### config.mk
export PLATFORM = asap7
export DESIGN_NAME = snn_step_scheduler
export DESIGN_NICKNAME = d
export VERILOG_FILES = /design/src/rtl/snn_pkg.sv /design/src/rtl/snn_rr_arbiter.sv /design/src/rtl/snn_step_scheduler.sv
export SDC_FILE = /design/constraint.sdc
export NUM_CORES = 1
export LEC_CHECK = 0
export CORE_ASPECT_RATIO = 0.6
export CORE_MARGIN = 1
export CORE_UTILIZATION = 55
export CORNER = BC
export CTS_CLUSTER_SIZE = 20
export DETAILED_ROUTE_END_ITERATION = 8
export DONT_BUFFER_PORTS = 1
export PLACE_DENSITY = 0.73
export RECOVER_POWER = 100
export SETUP_SLACK_MARGIN = 30.0
export SLEW_MARGIN = 10
export SYNTH_ARGS = -nofsm -noshare
export SYNTH_HDL_FRONTEND = slang
export SYNTH_SLANG_ARGS = --single-unit
### constraint.sdc
# times in ps, capacitances in fF
create_clock -name clk -period 310 [get_ports clk]
set_clock_uncertainty 10 [all_clocks]
set_input_delay 46.5 -clock clk [delete_from_list [all_inputs] [get_ports clk]]
set_output_delay 46.5 -clock clk [all_outputs]
set_load 2 [all_outputs]
### src/rtl/snn_pkg.sv
// snn_pkg: shared network dimensions and the types used by the step scheduler.
//   T, N           : neuron blocks and neurons per block
//   TW, NW         : select widths for block / neuron indices
//   STEP_CNT_W     : width of the completed-step counter
//   force_req_t    : one queued force-spike request {block, neuron}
//   sched_state_t  : timestep sequencer states
package snn_pkg;

    localparam int unsigned T          = 4;
    localparam int unsigned N          = 8;
    localparam int unsigned TW         = (T > 1) ? $clog2(T) : 1;
    localparam int unsigned NW         = (N > 1) ? $clog2(N) : 1;
    localparam int unsigned STEP_CNT_W = 16;

    typedef struct packed {
        logic [TW-1:0] block;
        logic [NW-1:0] neuron;
    } force_req_t;

    typedef enum logic [1:0] {
        IDLE,
        INJECT,
        UPDATE,
        DONE
    } sched_state_t;

    // Out-of-range requests still occupy a queue slot but must not fire.
    function automatic logic req_in_range(input force_req_t r);
        return (int'(r.block) < int'(T)) && (int'(r.neuron) < int'(N));
    endfunction

endpackage

### src/rtl/snn_rr_arbiter.sv
// snn_rr_arbiter: round-robin arbiter with an internal rotating priority pointer.
//   clk, reset : clock, synchronous active-low reset
//   req        : per-requester request lines
//   enable     : when low no grant is issued and the pointer holds
//   grant      : one-hot grant (all zero if nothing granted)
// The pointer moves to winner+1 only when a grant is issued.
module snn_rr_arbiter #(
    parameter int unsigned R = 2
) (
    input  logic         clk,
    input  logic         reset,
    input  logic [R-1:0] req,
    input  logic         enable,
    output logic [R-1:0] grant
);

    localparam int unsigned PW = (R > 1) ? $clog2(R) : 1;

    logic [PW-1:0] ptr_q, ptr_d;

    always_comb begin
        logic [PW-1:0] idx;
        logic          found;
        grant = '0;
        ptr_d = ptr_q;
        found = 1'b0;
        idx   = '0;
        for (int unsigned off = 0; off < R; off++) begin
            idx = PW'((32'(ptr_q) + off) % R);
            if (enable && !found && req[idx]) begin
                found      = 1'b1;
                grant[idx] = 1'b1;
                ptr_d      = PW'((32'(idx) + 1) % R);
            end
        end
    end

    always_ff @(posedge clk) begin
        if (!reset) begin
            ptr_q <= '0;
        end else begin
            ptr_q <= ptr_d;
        end
    end

endmodule

### src/rtl/snn_step_scheduler.sv
// snn_step_scheduler: timestep controller and force-spike arbiter for network_tiny.
//   clk, reset                 : clock, synchronous active-low reset
//   start_step                 : request one timestep (honoured only in IDLE)
//   req_valid/req_block/req_neuron, req_ready : R force-spike requesters, RR arbitrated
//   force_spike_block_select, force_spike_neuron_select, force_spike_en : to network
//   block_update_en            : one-hot block update enable
//   step_busy, step_done       : step in progress / one-cycle completion pulse
//   step_count                 : completed-step counter (wraps)
// All network-facing outputs are registered images of the state of the previous
// cycle, so spike injection and block updates never overlap.
module snn_step_scheduler
    import snn_pkg::*;
#(
    parameter int unsigned R      = 2,
    parameter int unsigned QDEPTH = 4
) (
    input  logic                  clk,
    input  logic                  reset,
    input  logic                  start_step,
    input  logic [R-1:0]          req_valid,
    input  logic [R*TW-1:0]       req_block,
    input  logic [R*NW-1:0]       req_neuron,
    output logic [R-1:0]          req_ready,
    output logic [TW-1:0]         force_spike_block_select,
    output logic [NW-1:0]         force_spike_neuron_select,
    output logic                  force_spike_en,
    output logic [T-1:0]          block_update_en,
    output logic                  step_busy,
    output logic                  step_done,
    output logic [STEP_CNT_W-1:0] step_count
);

    localparam int unsigned AW = (QDEPTH > 1) ? $clog2(QDEPTH) : 1;
    localparam int unsigned CW = AW + 1;

    // Queue
    force_req_t    mem_q [QDEPTH];
    logic [AW-1:0] wr_ptr_q, rd_ptr_q;
    logic [CW-1:0] count_q;
    logic [R-1:0]  grant;
    logic          push, pop;
    force_req_t    push_data, head;

    // Sequencer
    sched_state_t          state_q, state_d;
    logic [CW-1:0]         inj_cnt_q, inj_cnt_d;
    logic [TW-1:0]         blk_q, blk_d;
    logic [TW-1:0]         fs_blk_q, fs_blk_d;
    logic [NW-1:0]         fs_nrn_q, fs_nrn_d;
    logic                  fse_q, fse_d;
    logic [T-1:0]          bue_q, bue_d;
    logic                  busy_q, busy_d;
    logic                  done_q, done_d;
    logic [STEP_CNT_W-1:0] step_count_q, step_count_d;

    // Fullness uses the registered count: a pop in the same cycle does not free a slot.
    snn_rr_arbiter #(.R(R)) u_arb (
        .clk    (clk),
        .reset  (reset),
        .req    (req_valid),
        .enable (reset && (count_q < CW'(QDEPTH))),
        .grant  (grant)
    );

    assign req_ready = grant;
    assign push      = |grant;
    assign head      = mem_q[rd_ptr_q];

    always_comb begin
        push_data = '0;
        for (int unsigned i = 0; i < R; i++) begin
            if (grant[i]) begin
                push_data.block  = req_block[i*TW +: TW];
                push_data.neuron = req_neuron[i*NW +: NW];
            end
        end
    end

    always_comb begin
        state_d      = state_q;
        inj_cnt_d    = inj_cnt_q;
        blk_d        = blk_q;
        pop          = 1'b0;
        fs_blk_d     = fs_blk_q;
        fs_nrn_d     = fs_nrn_q;
        fse_d        = 1'b0;
        bue_d        = '0;
        busy_d       = (state_q != IDLE);
        done_d       = 1'b0;
        step_count_d = step_count_q;
        case (state_q)
            IDLE: begin
                if (start_step) begin
                    // Snapshot of the queue; later arrivals wait for the next step.
                    // An empty snapshot skips INJECT entirely.
                    inj_cnt_d = count_q;
                    state_d   = (count_q == '0) ? UPDATE : INJECT;
                end
            end
            INJECT: begin
                pop       = 1'b1;
                fs_blk_d  = head.block;
                fs_nrn_d  = head.neuron;
                fse_d     = req_in_range(head);
                inj_cnt_d = inj_cnt_q - CW'(1);
                if (inj_cnt_q == CW'(1)) begin
                    state_d = UPDATE;
                end
            end
            UPDATE: begin
                bue_d = T'(1) << blk_q;
                if (blk_q == TW'(T - 1)) begin
                    blk_d   = '0;
                    state_d = DONE;
                end else begin
                    blk_d = blk_q + TW'(1);
                end
            end
            DONE: begin
                done_d       = 1'b1;
                step_count_d = step_count_q + STEP_CNT_W'(1);
                state_d      = IDLE;
            end
            default: state_d = IDLE;
        endcase
    end

    always_ff @(posedge clk) begin
        if (push) begin
            mem_q[wr_ptr_q] <= push_data;
        end
    end

    always_ff @(posedge clk) begin
        if (!reset) begin
            wr_ptr_q     <= '0;
            rd_ptr_q     <= '0;
            count_q      <= '0;
            state_q      <= IDLE;
            inj_cnt_q    <= '0;
            blk_q        <= '0;
            fs_blk_q     <= '0;
            fs_nrn_q     <= '0;
            fse_q        <= 1'b0;
            bue_q        <= '0;
            busy_q       <= 1'b0;
            done_q       <= 1'b0;
            step_count_q <= '0;
        end else begin
            wr_ptr_q     <= wr_ptr_q + AW'(push);
            rd_ptr_q     <= rd_ptr_q + AW'(pop);
            count_q      <= count_q + CW'(push) - CW'(pop);
            state_q      <= state_d;
            inj_cnt_q    <= inj_cnt_d;
            blk_q        <= blk_d;
            fs_blk_q     <= fs_blk_d;
            fs_nrn_q     <= fs_nrn_d;
            fse_q        <= fse_d;
            bue_q        <= bue_d;
            busy_q       <= busy_d;
            done_q       <= done_d;
            step_count_q <= step_count_d;
        end
    end

    assign force_spike_block_select  = fs_blk_q;
    assign force_spike_neuron_select = fs_nrn_q;
    assign force_spike_en            = fse_q;
    assign block_update_en           = bue_q;
    assign step_busy                 = busy_q;
    assign step_done                 = done_q;
    assign step_count                = step_count_q;

endmodule

### After elaboration in Yosys (flattened, before gate mapping)

Memories as Yosys holds them, arrays and structs flattened. A register that Yosys moved wholly into a read port is not among the register bits.
Index checks and enable logic that the tools add are counted.

* memories kept: 1
* bits of input ports: 15
* register bits after elaboration: 38
* memory bits (writable): 20
* output and inout port bits: 30
* word-level logic and storage cells: 81

* bitwise logic cells: 1
* equal/unequal tests: 8
* multiplexer cells: 27
* add/sub/neg operators: 9
* order comparisons: 5
* reduce and logical (&&, ||, !) cells: 17
* shift operators: 1

Memory list
* mem_q: words 4, bits a word 5, rd ports 1, clocked after Yosys merged registers in 1, write ports 1, RTL line snn_step_scheduler.sv:37 `force_req_t mem_q [QDEPTH];`

Operators with widths (count)
* adder 16 x 1 -> 16 bit (second input constant): 1
* two-way mux 2 bit: 7
* two-way mux 1 bit: 13
* two-way mux 5 bit: 2
* case mux 2 bit (4 select lines): 1
* equality test 2 bit (second input constant): 3
* logical AND 1 bit: 6
* != test 2 bit (second input constant): 3
* case mux 3 bit (2 select lines): 1
* nonzero test 2 bit: 3
* adder 2 x 1 -> 2 bit: 2
* < comparator 1 x 2 -> 1 bit (second input constant): 2
* AND reduction 2 bit: 2
* left shift 1 x 2 -> 4 bit (first input constant): 1
* adder 3 x 1 -> 3 bit: 1
* equality test 3 x 1 -> 1 bit (second input constant): 1
* zero test 3 bit: 1
* < comparator 3 bit (second input constant): 1
* two-way mux 3 bit: 1
* AND reduction 3 bit: 1
* subtractor 3 x 1 -> 3 bit: 1
* subtractor 3 x 1 -> 3 bit (second input constant): 1
* adder 1 bit (second input constant): 2
* adder 2 x 1 -> 2 bit (second input constant): 1
* 7 further kinds: 10

### Depth between registers and ports, before layout

Gate-level depths: netlist of run 1.

* word-level depth: 11
* mapped depth: 9
* mapped depth without buffers: 7

### Modules after synthesis

A second synthesis of run 1 with hierarchy kept.

* cell total of the unflattened synthesis: 346
* area, all modules: 43.623 µm²

By module, submodules not included
* snn_step_scheduler: area an instance 42.690 µm², sequential area each 18.079 µm², instances 1, cells an instance 338
* snn_rr_arbiter: area an instance 0.933 µm², sequential area each 0.292 µm², instances 1, cells an instance 8

### Worst setup path after synthesis of run 1

Ideal clock, no wire load.

* path type: input port to flip-flop
* start point: input port reset
* end point: register count_q[2]
* arrival time: 226.8 ps
* buffers on the path: 2
* slack: 58.2 ps
* library setup time: 15.0 ps
* required time: 285.0 ps
* stages on the path: 9
* cells stage by stage: BUFx2 -> OA211x2 -> BUFx3 -> OA21x2 -> OA21x2 -> FAx1 -> XNOR2x2 -> XNOR2x2 -> AND2x2

* longest elaborated chain between the ends: 10
* elaborated cells on any way between the ends: 12
* those cells by class: 2 x add/sub; 3 x mux; 1 x bitwise; 6 x reduce/logical

RTL lines
* start, declared: RTL line snn_step_scheduler.sv:18 `input logic reset,`
* logical AND 1 bit: RTL line snn_step_scheduler.sv:61 `.enable (reset && (count_q < CW'(QDEPTH))),`
* logical AND 1 bit: RTL line snn_rr_arbiter.sv:30 `if (enable && !found && req[idx]) begin`
* two-way mux 1 bit: RTL line snn_rr_arbiter.sv:30
* zero test 1 bit: RTL line snn_rr_arbiter.sv:30
* logical AND 1 bit (2 in series): RTL line snn_rr_arbiter.sv:30
* two-way mux 2 bit: RTL line snn_rr_arbiter.sv:30
* OR reduction 2 bit: RTL line snn_step_scheduler.sv:66 `assign push = |grant;`
* adder 3 x 1 -> 3 bit: RTL line snn_step_scheduler.sv:152 `count_q <= count_q + CW'(push) - CW'(pop);`
* subtractor 3 x 1 -> 3 bit: RTL line snn_step_scheduler.sv:152
* end signal, assigned: RTL line snn_step_scheduler.sv:152
* end, declared: RTL line snn_step_scheduler.sv:39 `logic [CW-1:0] count_q;`

Parallel ways exist; a longest one is shown, timed or not.
A chain may end at the register's enable or synchronous reset.

### Final worst setup path of run 1

* start point: register count_q[2]
* end point: register count_q[2]

* longest elaborated chain between the ends: 11
* elaborated cells on any way between the ends: 13
* those cells by class: 2 x add/sub; 1 x order compare; 3 x mux; 1 x bitwise; 6 x reduce/logical

RTL lines (RTL line)
* < comparator 3 bit: snn_step_scheduler.sv:61
* logical AND 1 bit: snn_step_scheduler.sv:61
* logical AND 1 bit: snn_rr_arbiter.sv:30
* two-way mux 1 bit: snn_rr_arbiter.sv:30
* zero test 1 bit: snn_rr_arbiter.sv:30
* logical AND 1 bit (2 in series): snn_rr_arbiter.sv:30
* two-way mux 2 bit: snn_rr_arbiter.sv:30
* OR reduction 2 bit: snn_step_scheduler.sv:66
* adder 3 x 1 -> 3 bit (*): snn_step_scheduler.sv:152
* subtractor 3 x 1 -> 3 bit (*): snn_step_scheduler.sv:152

Every way passes the cells marked *; elsewhere a longest branch is shown, timed or not.

==> results of run 1 <==
state kept, by name (all words and copies together), names as in the netlist:
signal	cells
step_done	1
step_count	16
step_busy	1
force_spike_neuron_select	3
u_arb.ptr_q	1
rd_ptr_q	2
force_spike_en	1
force_spike_block_select	2
blk_q	2
block_update_en	4
mem_q	20
count_q	3
wr_ptr_q	2
inj_cnt_q	3
state_q	2
area by class of cell:
type | count | area, sq um
Tap cell | 48 | 1.40
Timing Repair Buffer | 3 | 0.219
Fill cell | 394 | 29.4
Multi-Input combinational cell | 204 | 20.2
Clock buffer | 15 | 1.49
Sequential cell | 63 | 18.4
Inverter | 54 | 2.36
cell families (layout without fill, tap and decap cells):
kind of cell / count (synthesis) / after routing / share of synthesized area [%]
compound gates: 72 / 72 / 17.7
xor+xnor: 7 / 7 / 2.63
flops: 63 / 63 / 43.0
buf+inv: 75 / 72 / 9.53
fa+ha+maj: 1 / 1 / 0.478
simple gates: 124 / 124 / 26.6
how the worst max path moves through the flow:
stage / endpoint / cells past startpoint
after CTS: count_q[2] / 7
after detailed placement: count_q[2] / 7
after floorplan: count_q[2] / 9
final: count_q[2] / 7
after global routing: count_q[2] / 7
after global placement: count_q[2] / 7
synth_stat cells (all sizes together):
cell type  count
NAND2         25
AO21          30
OR5            3
FA             1
XNOR2          6
AND4           5
OR2            1
OAI21          4
OA21          10
BUF           21
AND2          12
OR4           10
XOR2           1
OR3           14
OAI22          3
OA211         20
AND5           1
AO221          1
AOI21          3
AOI211         1
NOR3           2
AND3          30
INV           54
NOR2          21
DFFHQN        63
per-layer routing:
metal  vias to the layer above  track usage [%]  share of wire [%]
M1                        1123                -                  -
M2                        1411             20.7                 47
M3                         171             10.7                 36
M4                          21             5.10                 14
M5                           0             2.41                2.7
M6                           0                0                  0
M7                           -                0                  0
power groups by stage:
stage | clock network [uW] | registers [uW] | logic [uW]
finish | 207 | 554 | 390
detailed placement | 0 | 565 | 386
floorplan | 0 | 542 | 395
global placement | 0 | 564 | 384
CTS | 209 | 554 | 391
global route | 219 | 561 | 409
metrics by stage:
step	setup slack [ps]	util [%]	std cells	cell area, sq um	power (uW)
final	65.8	60.0	387	44.1	1150
after detailed placement	61.2	57.8	370	42.5	952
after global routing	57.6	60.0	387	44.1	1190
after CTS	66.2	60.0	387	44.1	1150
after floorplan	58.2	-	342	42.7	936
after global placement	65.1	57.8	370	42.5	948
repair_timing:
item	in CTS	in global routing
endpoints found under the setup margin	0	0
endpoints found under the hold margin	35	0
hold buffers	2	0
==> out/results.tsv, run 1 <==
stage	metric	value	unit
detailed_routing	route.m4.wl	100	um
power	vdd_drop_max	4920	uV
power	clockPowerShare	18.0	%
job	cap_violations	0	
die	number_of_top_level_pins	45	
worst_setup_path	regToRegStartpoint	count_q[2]	
global_route	grt_max_degree	36	
power	p_switching	364	uW
logic_synthesis	syn_area_per_cell	0.125	sq um
clock_tree	numCtsBuffers	9	
die	floorplan.initialDensity	58.1	%
logic_synthesis	synth.cell_area	42.7	sq um
timing	hold_viol_final	0	
die	design.core.area	73.5	sq um
worst_setup_path	startpoint	count_q[2]	
global_route	grt_first_pass_wirelength	1.15	mm
logic_synthesis	ys_warnings	1	
detailed_routing	first_iter_violations	72	
min_path	capture_endpoint_of_the_worst_hold_path	step_count[11]	
worst_setup_path	worstSetupEndpointType	flop	
clock_tree	clkSinkCount	63	
timing	max_slew_margin	59.1	%
worst_setup_path	worst_path_max_delay_cell	DFFHQNx1	
global_route	grt_pass1_vias	2402	
logic_synthesis	synthesis.instances	342	
detailed_routing	ant_nets	0	
die	chipWidth	13.4	um
detailed_routing	viasPerCell	7.04	
min_path	startpoint_of_the_most_critical_hold_path	reset	
timing	rsz0062_at_grt	no	
worst_setup_path	max_stage_delay	56	ps
die	floorplan.die.height	8.82	um
worst_setup_path	reg2regPathDepth	7	
worst_setup_path	critical_path_peak_fanout	8	
worst_setup_path	critPathRequiredTime	339	ps
timing	timing.fmax	4100	MHz
worst_setup_path	criticalPathCategory	reg2reg	
global_route	grt.overflow.total	0	
timing	setup_viol_count_final	0	
logic_synthesis	synth.largest_area_cell	DFFHQNx1	
logic_synthesis	yosys.area.top_type_share	43.0	%
power	power_per_cell_area	26100	nW/um^2
timing	timing_max_transition_violations_final	0	
worst_setup_path	critical-path-top-delay-family	flip-flops	
detailed_routing	drcViolationCount	0	
clock_tree	clock_tree.root_cell	BUFx4	
logic_synthesis	synth.net_count	358	
detailed_routing	route.final.wire_length	697	um
power	cellLeakagePower	0.0258	uW
worst_setup_path	timing.critical_path.arrival	273	ps
power	power_report.internal_total	788	uW
clock_tree	postCtsSetupBuffers	0	
min_path	hold_path.class	in2reg	
worst_setup_path	regToRegEndpoint	count_q[2]	
finish	number_of_nets_in_the_layout	351	
detailed_routing	drtPass1Iterations	3	
finish	drive_gt1_share	20.6	%
power	power_frac_seq	48.1	%
clock_tree	clk_path_buf_depth	2	
worst_setup_path	reg2reg_slack	66	ps
timing	final.period_utilization	78.8	%
clock_tree	cts_tree	built	
finish	area_delta_synth_final	3.28	%
power	sw_frac_of_total	31.6	%
worst_setup_path	critical-path-top-cell-by-count	XNOR2x2	
finish	layout_commonest_cell	DFFHQNx1	
logic_synthesis	netlist-cell-type-count	28	
clock_tree	cts-resized-gates	0	
detailed_routing	num_vias	2726	
clock_tree	worst_skew_pair.late_latency	45	ps
clock_tree	cts-htree-levels	3	
clock_tree	clk_pin_slew	14	ps
global_route	globalRouteTotalUtil	7.84	%
logic_synthesis	synth_area_leaders	DFFHQNx1, AO21x1, AND3x1	
worst_setup_path	critical_path.cell_chain	OA211x2 > NOR3x1 > INVx1 > FAx1 > XNOR2x2 > XNOR2x2 > AND2x2	
finish	diodes	0	
place	hpwlAfterDp	494	um
die	die_area	118	sq um
finish	layout_common_cells	DFFHQNx1, INVx1, AO21x1	
logic_synthesis	synth-seq-cells	63	
worst_setup_path	critPathLaunchType	flop	
timing	timing.hold.ws	4.50	ps
place	number_of_buffer_cells_added_on_primary_ports	0	
worst_setup_path	worst-path-buf-inv	1	
logic_synthesis	share_of_the_yosys_chip_area_belonging_to_registers	43.0	%
timing	tns	0	ps
detailed_routing	routedWlPerCell	1.80	um
die	row_count	24	
timing	finalWorstPathRequiredPeriod	244	ps
min_path	hold-path-cell-count	1	
power	combinationalPowerShare	33.9	%
place	routabilityCongestion	0.523	
detailed_routing	m2_length	326	um
detailed_routing	m3RoutedLength	251	um
timing	timing_worst_slew_pin_value	131	ps
status	run_status	finished, final reports clean	
(Power assumes the default switching activity.)
==> inputs of run 2 (changes only) <==
PLACE_DENSITY = 0.76   (was 0.73)
clock period = 210 ps   (was 310 ps; I/O delays follow)
==> run 2 against run 1 <==
Against the previous run:
- power up 59%
- combinational power increased by 73%
- register-to-register slack got worse by 57 ps
- flip-flop and latch count is the same
- die area unchanged
- clock power rose by 71%
- maximum frequency increased by 21%
- critical path type unchanged
==> out/results.tsv, run 2 (synthesis gave the netlist of run 1 again) <==
stage	metric	value	unit	change
place	number_of_buffer_cells_added_on_primary_ports	0		unchanged
power	power_frac_seq	43.7	%	-4.4 points
global_route	grt_first_pass_wirelength	1.22	mm	+6.3%
power	p_switching	572	uW	+57%
worst_setup_path	worstSetupEndpointType	flop		
clock_tree	clk_path_buf_depth	2		unchanged
worst_setup_path	regToRegStartpoint	count_q[2]		
die	die_area	118	sq um	unchanged
place	routabilityCongestion	0.541		+3.5%
clock_tree	cts-htree-levels	3		unchanged
min_path	hold_path.class	in2reg		
power	power_per_cell_area	37100	nW/um^2	+42%
worst_setup_path	critPathLaunchType	flop		
power	clockPowerShare	19.4	%	+1.4 points
timing	hold_viol_final	0		unchanged
timing	timing.fmax	4960	MHz	+21%
timing	final.period_utilization	96.0	%	+17 points
worst_setup_path	reg2regPathDepth	7		unchanged
timing	postLayoutSetupSlackWorst	8.46	ps	-57.4 ps
power	power_report.internal_total	1260	uW	+60%
detailed_routing	viasPerCell	6.91		-1.9%
clock_tree	worst_skew_pair.late_latency	46	ps	about the same
clock_tree	numCtsBuffers	9		unchanged
timing	setup_viol_count_final	0		unchanged
timing	finalWorstPathRequiredPeriod	202	ps	-42.6 ps
timing	rsz0062_at_grt	yes		
global_route	grt_max_degree	47		+31%
detailed_routing	num_vias	3111		+14%
finish	number_of_nets_in_the_layout	413		+18%
power	combinationalPowerShare	36.9	%	+3.0 points
detailed_routing	route.final.wire_length	791	um	+13%
worst_setup_path	startpoint	count_q[2]		
clock_tree	cts_tree	built		
detailed_routing	ant_nets	0		unchanged
die	floorplan.initialDensity	58.1	%	unchanged
die	number_of_top_level_pins	45		unchanged
status	run_status	finished, final reports clean		
place	place_worst_setup_slack	-0.742	ps	-61.9 ps
detailed_routing	drcViolationCount	0		unchanged
finish	largest-register	mem_q		
finish	diodes	0		unchanged
job	cap_violations	0		unchanged
power	vdd_drop_max	7420	uV	+51%
die	floorplan.die.height	8.82	um	unchanged
finish	layout_commonest_cell	DFFHQNx1		
detailed_routing	routedWlPerCell	1.76	um	-2.4%
place	hpwlAfterDp	515	um	+4.2%
clock_tree	clk_pin_slew	15	ps	about the same
global_route	grt_pass1_vias	2723		+13%
power	cellLeakagePower	0.0309	uW	+20%
timing	timing_worst_slew_pin_value	79.1	ps	-51.8 ps
die	design.core.area	73.5	sq um	unchanged
worst_setup_path	regToRegEndpoint	count_q[2]		
detailed_routing	first_iter_violations	66		-8.3%
worst_setup_path	critical_path.cell_chain	OA211x2 > OA21x2 > OA21x2 > FAx1 > XNOR2x2 > XNOR2x2 > AND2x2		
finish	layout_common_cells	DFFHQNx1, BUFx2, INVx1		
finish	area_delta_synth_final	15.5	%	
finish	largest_register_ff_count	20		unchanged
timing	timing_max_transition_violations_final	0		unchanged
worst_setup_path	critPathRequiredTime	240	ps	-99 ps
worst_setup_path	criticalPathCategory	reg2reg		
global_route	globalRouteTotalUtil	8.21	%	+0.37 points
worst_setup_path	timing.critical_path.arrival	232	ps	-42 ps
clock_tree	clkSinkCount	63		unchanged
global_route	grt.overflow.total	0		unchanged
worst_setup_path	max_stage_delay	38	ps	-18 ps
detailed_routing	drtPass1Iterations	4		+1
worst_setup_path	worstSetupEndpoint	count_q[2]		
die	chipWidth	13.4	um	unchanged
timing	max_slew_margin	75.3	%	+16 points
finish	drive_gt1_share	33.8	%	+13 points
power	sw_frac_of_total	31.3	%	-0.31 points
worst_setup_path	worst_path_max_delay_cell	DFFHQNx1		
clock_tree	clock_tree.root_cell	BUFx4		
worst_setup_path	critical_path_peak_fanout	3		-5
die	row_count	24		unchanged
worst_setup_path	reg2reg_slack	8	ps	-57 ps
timing	timing.hold.ws	4.58	ps	+0.0820 ps
## run 2: final cells by class
type	instances	area [sq um]
Sequential cell	63	18.4
Multi-Input combinational cell	205	20.6
Clock inverter	1	0.0729
Timing Repair Buffer	64	4.78
Fill cell	388	24.2
Tap cell	48	1.40
Clock buffer	15	1.74
Inverter	54	2.36
## run 2: repair_timing
action	CTS	global route
pin swaps	5	6
gates resized for setup	5	2
hold buffers	34	5
hold endpoints to repair	63	30
cloned	0	1
setup buffers	5	2
endpoints found under the setup margin	16	21
## run 2: per-layer routing
layer  track usage [%]  wire [um]
M7                   0          0
M3                12.6        302
M4                4.39        107
M5                3.32         23
M2                20.3        358
M6                   0          0
## run 2: through the flow
step	instance area (sq um)	std cells	setup TNS [ps]	total power [uW]	utilization (%)
global placement	44.0	387	0	1430	59.9
finish	49.3	450	0	1830	67.1
detailed placement	44.0	387	-0.742	1440	59.9
CTS	48.9	442	0	1830	66.6
floorplan	42.7	342	-22.2	1380	-
global route	49.3	450	0	1880	67.1
## run 2: worst min path at each step
stage                   from            endpoint  cells after the start
2_1_floorplan       blk_q[1]  block_update_en[1]                      1
3_3_place_gp           reset      step_count[15]                      1
3_5_place_dp           reset      step_count[15]                      1
4_1_cts                reset      step_count[15]                      1
5_1_grt           start_step        inj_cnt_q[2]                      2
6_report       req_neuron[4]         mem_q[3][1]                      3
## run 2: worst max-delay path, delay by kind of cell, from the launching register on
family | cells | cell delay (ps)
flip-flops | 1 | 38
XOR/XNOR | 2 | 49
AND/OR/NAND/NOR | 1 | 14
AO/OA/AOI/OAI | 3 | 67
adder cells (fa/ha/maj) | 1 | 18
## run 2: power by group through the flow
stage | logic, uW | clock network [uW] | registers (uW)
2_1_floorplan | 585 | 0 | 800
3_3_place_gp | 614 | 0 | 817
3_5_place_dp | 620 | 0 | 819
4_1_cts | 672 | 358 | 800
5_1_grt | 702 | 370 | 807
6_report | 674 | 355 | 800
==> inputs of run 3 (changes only) <==
PLACE_DENSITY = 0.73   (was 0.76)
clock period = 240 ps   (was 210 ps; I/O delays follow)
==> run 3 against run 2 <==
Against the previous run:
- sequential share of layout area is 0.49 points lower
- wire length is 7.2% lower
- flip-flop and latch count stayed put
- sequential power is 12% lower
- largest power group unchanged
- critical path depth is 3 lower
- design area is 1.3% higher
- largest cell class unchanged
- the flow now finishes with violations (negative hold slack)
- power is 11% lower
- worst setup slack better by 12 ps
- cell count is 2.2% higher
- count of clock-buffer cells in the layout stayed put
==> out/results.tsv, run 3 (synthesis gave the netlist of run 1 again) <==
stage	metric	value	unit	change
status	run_status	finished, violations left		
status	failed_checks	negative hold slack		
place	routabilityCongestion	0.523		-3.4%
finish	layout_common_cells	BUFx2, DFFHQNx1, INVx1		
timing	timing_max_transition_violations_final	0		unchanged
detailed_routing	m2_length	327	um	-8.7%
timing	hold_viol_final	8		+8
detailed_routing	route.m4.wl	95	um	-11%
finish	largest-register	mem_q		
worst_setup_path	critical-path-top-delay-family	simple AND/OR/NAND/NOR gates		
die	floorplan.die.height	8.82	um	unchanged
finish	finish.utilization	68.0	%	+0.89 points
clock_tree	numCtsBuffers	9		unchanged
timing	timing_worst_slew_pin_value	68.7	ps	-10.5 ps
power	total_power	1640	uW	-11%
finish	number_of_nets_in_the_layout	423		+2.4%
die	design.core.area	73.5	sq um	unchanged
global_route	grt_max_degree	47		unchanged
finish	filler_cell_count	411		+5.9%
power	sw_frac_of_total	30.8	%	-0.50 points
worst_setup_path	worst_path_max_delay_cell	DFFHQNx1		
global_route	globalRouteTotalUtil	8.13	%	-0.086 points
die	chipWidth	13.4	um	unchanged
finish	multi_input_area	20.4	sq um	-0.64%
power	power_frac_seq	43.0	%	-0.7 points
detailed_routing	drtPass1Iterations	3		-1
power	p_switching	503	uW	-12%
detailed_routing	num_vias	3074		-1.2%
power	power_report.internal_total	1130	uW	-9.9%
global_route	grt_first_pass_wirelength	1.20	mm	-1.6%
clock_tree	cts-htree-levels	3		unchanged
finish	area_delta_synth_final	17.0	%	
min_path	hold_path.class	in2reg		
power	clockPowerShare	19.9	%	+0.5 points
timing	rsz0062_at_grt	yes		
timing	tns	0	ps	unchanged
global_route	grt.overflow.total	0		unchanged
power	combinationalPowerShare	37.1	%	+0.2 points
detailed_routing	route.final.wire_length	734	um	-7.2%
worst_setup_path	worstSetupEndpointType	output pin		
timing	timing.hold.ws	-18.9	ps	-23.5 ps
timing	finalWorstPathRequiredPeriod	220	ps	
worst_setup_path	critical_path.cell_chain	BUFx2 > AND3x1 > NAND2x2 > INVx1		
finish	post-route-cell-area	49.9	sq um	+1.3%
die	row_count	24		unchanged
global_route	grt_pass1_vias	2651		-2.6%
detailed_routing	first_iter_violations	67		+1.5%
clock_tree	clock_tree.root_cell	BUFx4		
clock_tree	clk_path_buf_depth	2		unchanged
clock_tree	clkSinkCount	63		unchanged
place	hpwlAfterDp	492	um	-4.5%
job	cap_violations	0		unchanged
timing	setup_viol_count_final	0		unchanged
detailed_routing	top_layer_used	M5		
finish	diodes	0		unchanged
power	power_per_cell_area	32700	nW/um^2	-12%
finish	area.sequential	18.4	sq um	unchanged
clock_tree	cts_tree	built		
worst_setup_path	critPathLaunchType	flop		
timing	final.period_utilization	91.6	%	
place	dpl_cell_area	43.0	sq um	-2.3%
worst_setup_path	critical_path_peak_fanout	7		+4
die	number_of_top_level_pins	45		unchanged
die	die_area	118	sq um	unchanged
place	place_worst_setup_slack	20.6	ps	+21.4 ps
worst_setup_path	worst-path-buf-inv	2		+2
clock_tree	clk_pin_slew	15	ps	about the same
finish	largest_register_ff_count	20		unchanged
worst_setup_path	max_stage_delay	38	ps	about the same
power	cellLeakagePower	0.0310	uW	+0.16%
die	floorplan.initialDensity	58.1	%	unchanged
timing	timing.fmax	4550	MHz	
clock_tree	worst_skew_pair.late_latency	46	ps	about the same
timing	max_slew_margin	78.5	%	+3.3 points
place	number_of_buffer_cells_added_on_primary_ports	0		unchanged
timing	postLayoutSetupSlackWorst	20.2	ps	+11.7 ps
detailed_routing	m3RoutedLength	291	um	-3.6%
worst_setup_path	timing.critical_path.arrival	174	ps	-58 ps
finish	layout_commonest_cell	BUFx2		
detailed_routing	ant_nets	0		unchanged
worst_setup_path	criticalPathCategory	reg2out		
detailed_routing	drcViolationCount	0		unchanged
detailed_routing	viasPerCell	6.68		-3.3%
power	vdd_drop_max	7210	uV	-2.9%
finish	drive_gt1_share	35.2	%	+1.4 points
worst_setup_path	critPathRequiredTime	194	ps	-46 ps
detailed_routing	routedWlPerCell	1.60	um	-9.2%
[run 3: cell types whose count changed in the layout (fill, tap and decap cells not counted), sizes merged]
cell,before,now
OR5,4,3
BUF,79,90
[run 3: stage by stage]
| stage | cells | hold WS (ps) |
|---|---|---|
| floorplan | 342 | 32.1 |
| global placement | 376 | 29.5 |
| detailed placement | 376 | 29.1 |
| CTS | 454 | -20.7 |
| global route | 460 | -20.2 |
| finish | 460 | -18.9 |
[run 3: area by class of cell]
cell class | instances | share of cell area [%]
Clock buffer | 15 | 3.62
Clock inverter | 1 | 0.146
Inverter | 54 | 4.73
Multi-Input combinational cell | 204 | 40.9
Sequential cell | 63 | 36.8
Tap cell | 48 | 2.80
Timing Repair Buffer | 75 | 11.0
[run 3: worst paths after layout]
path,to,depth (start not counted),slack [ps],startpoint
worst max register to register,state_q[0],8,23,state_q[0]
worst min-delay path,count_q[2],1,-19,reset
worst max-delay path,req_ready[1],4,20,count_q[2]
worst min register to register,step_count[15],2,39,step_count[15]
[run 3: what timing repair did]
item | in CTS | in global routing
gates cloned | 0 | 0
resized for setup | 2 | 5
pin swaps | 1 | 1
hold buffers | 62 | 3
endpoints found under the setup margin | 2 | 6
hold endpoints to repair | 42 | 16
setup buffers | 0 | 3
[run 3: power by group through the flow]
stage          clock [uW]  sequential (uW)  combinational, uW
6_report              325              704                606
5_1_grt               339              711                636
4_1_cts               327              702                601
3_5_place_dp            0              717                526
3_3_place_gp            0              716                525
2_1_floorplan           0              700                512
[run 3: metal layers]
| layer | GRT usage [%] | vias to the layer above |
|---|---|---|
| M5 | 2.92 | 0 |
| M7 | 0 | - |
| M1 | - | 1267 |
| M2 | 19.9 | 1592 |
| M6 | 0 | 0 |
| M4 | 5.10 | 27 |
| M3 | 12.3 | 188 |
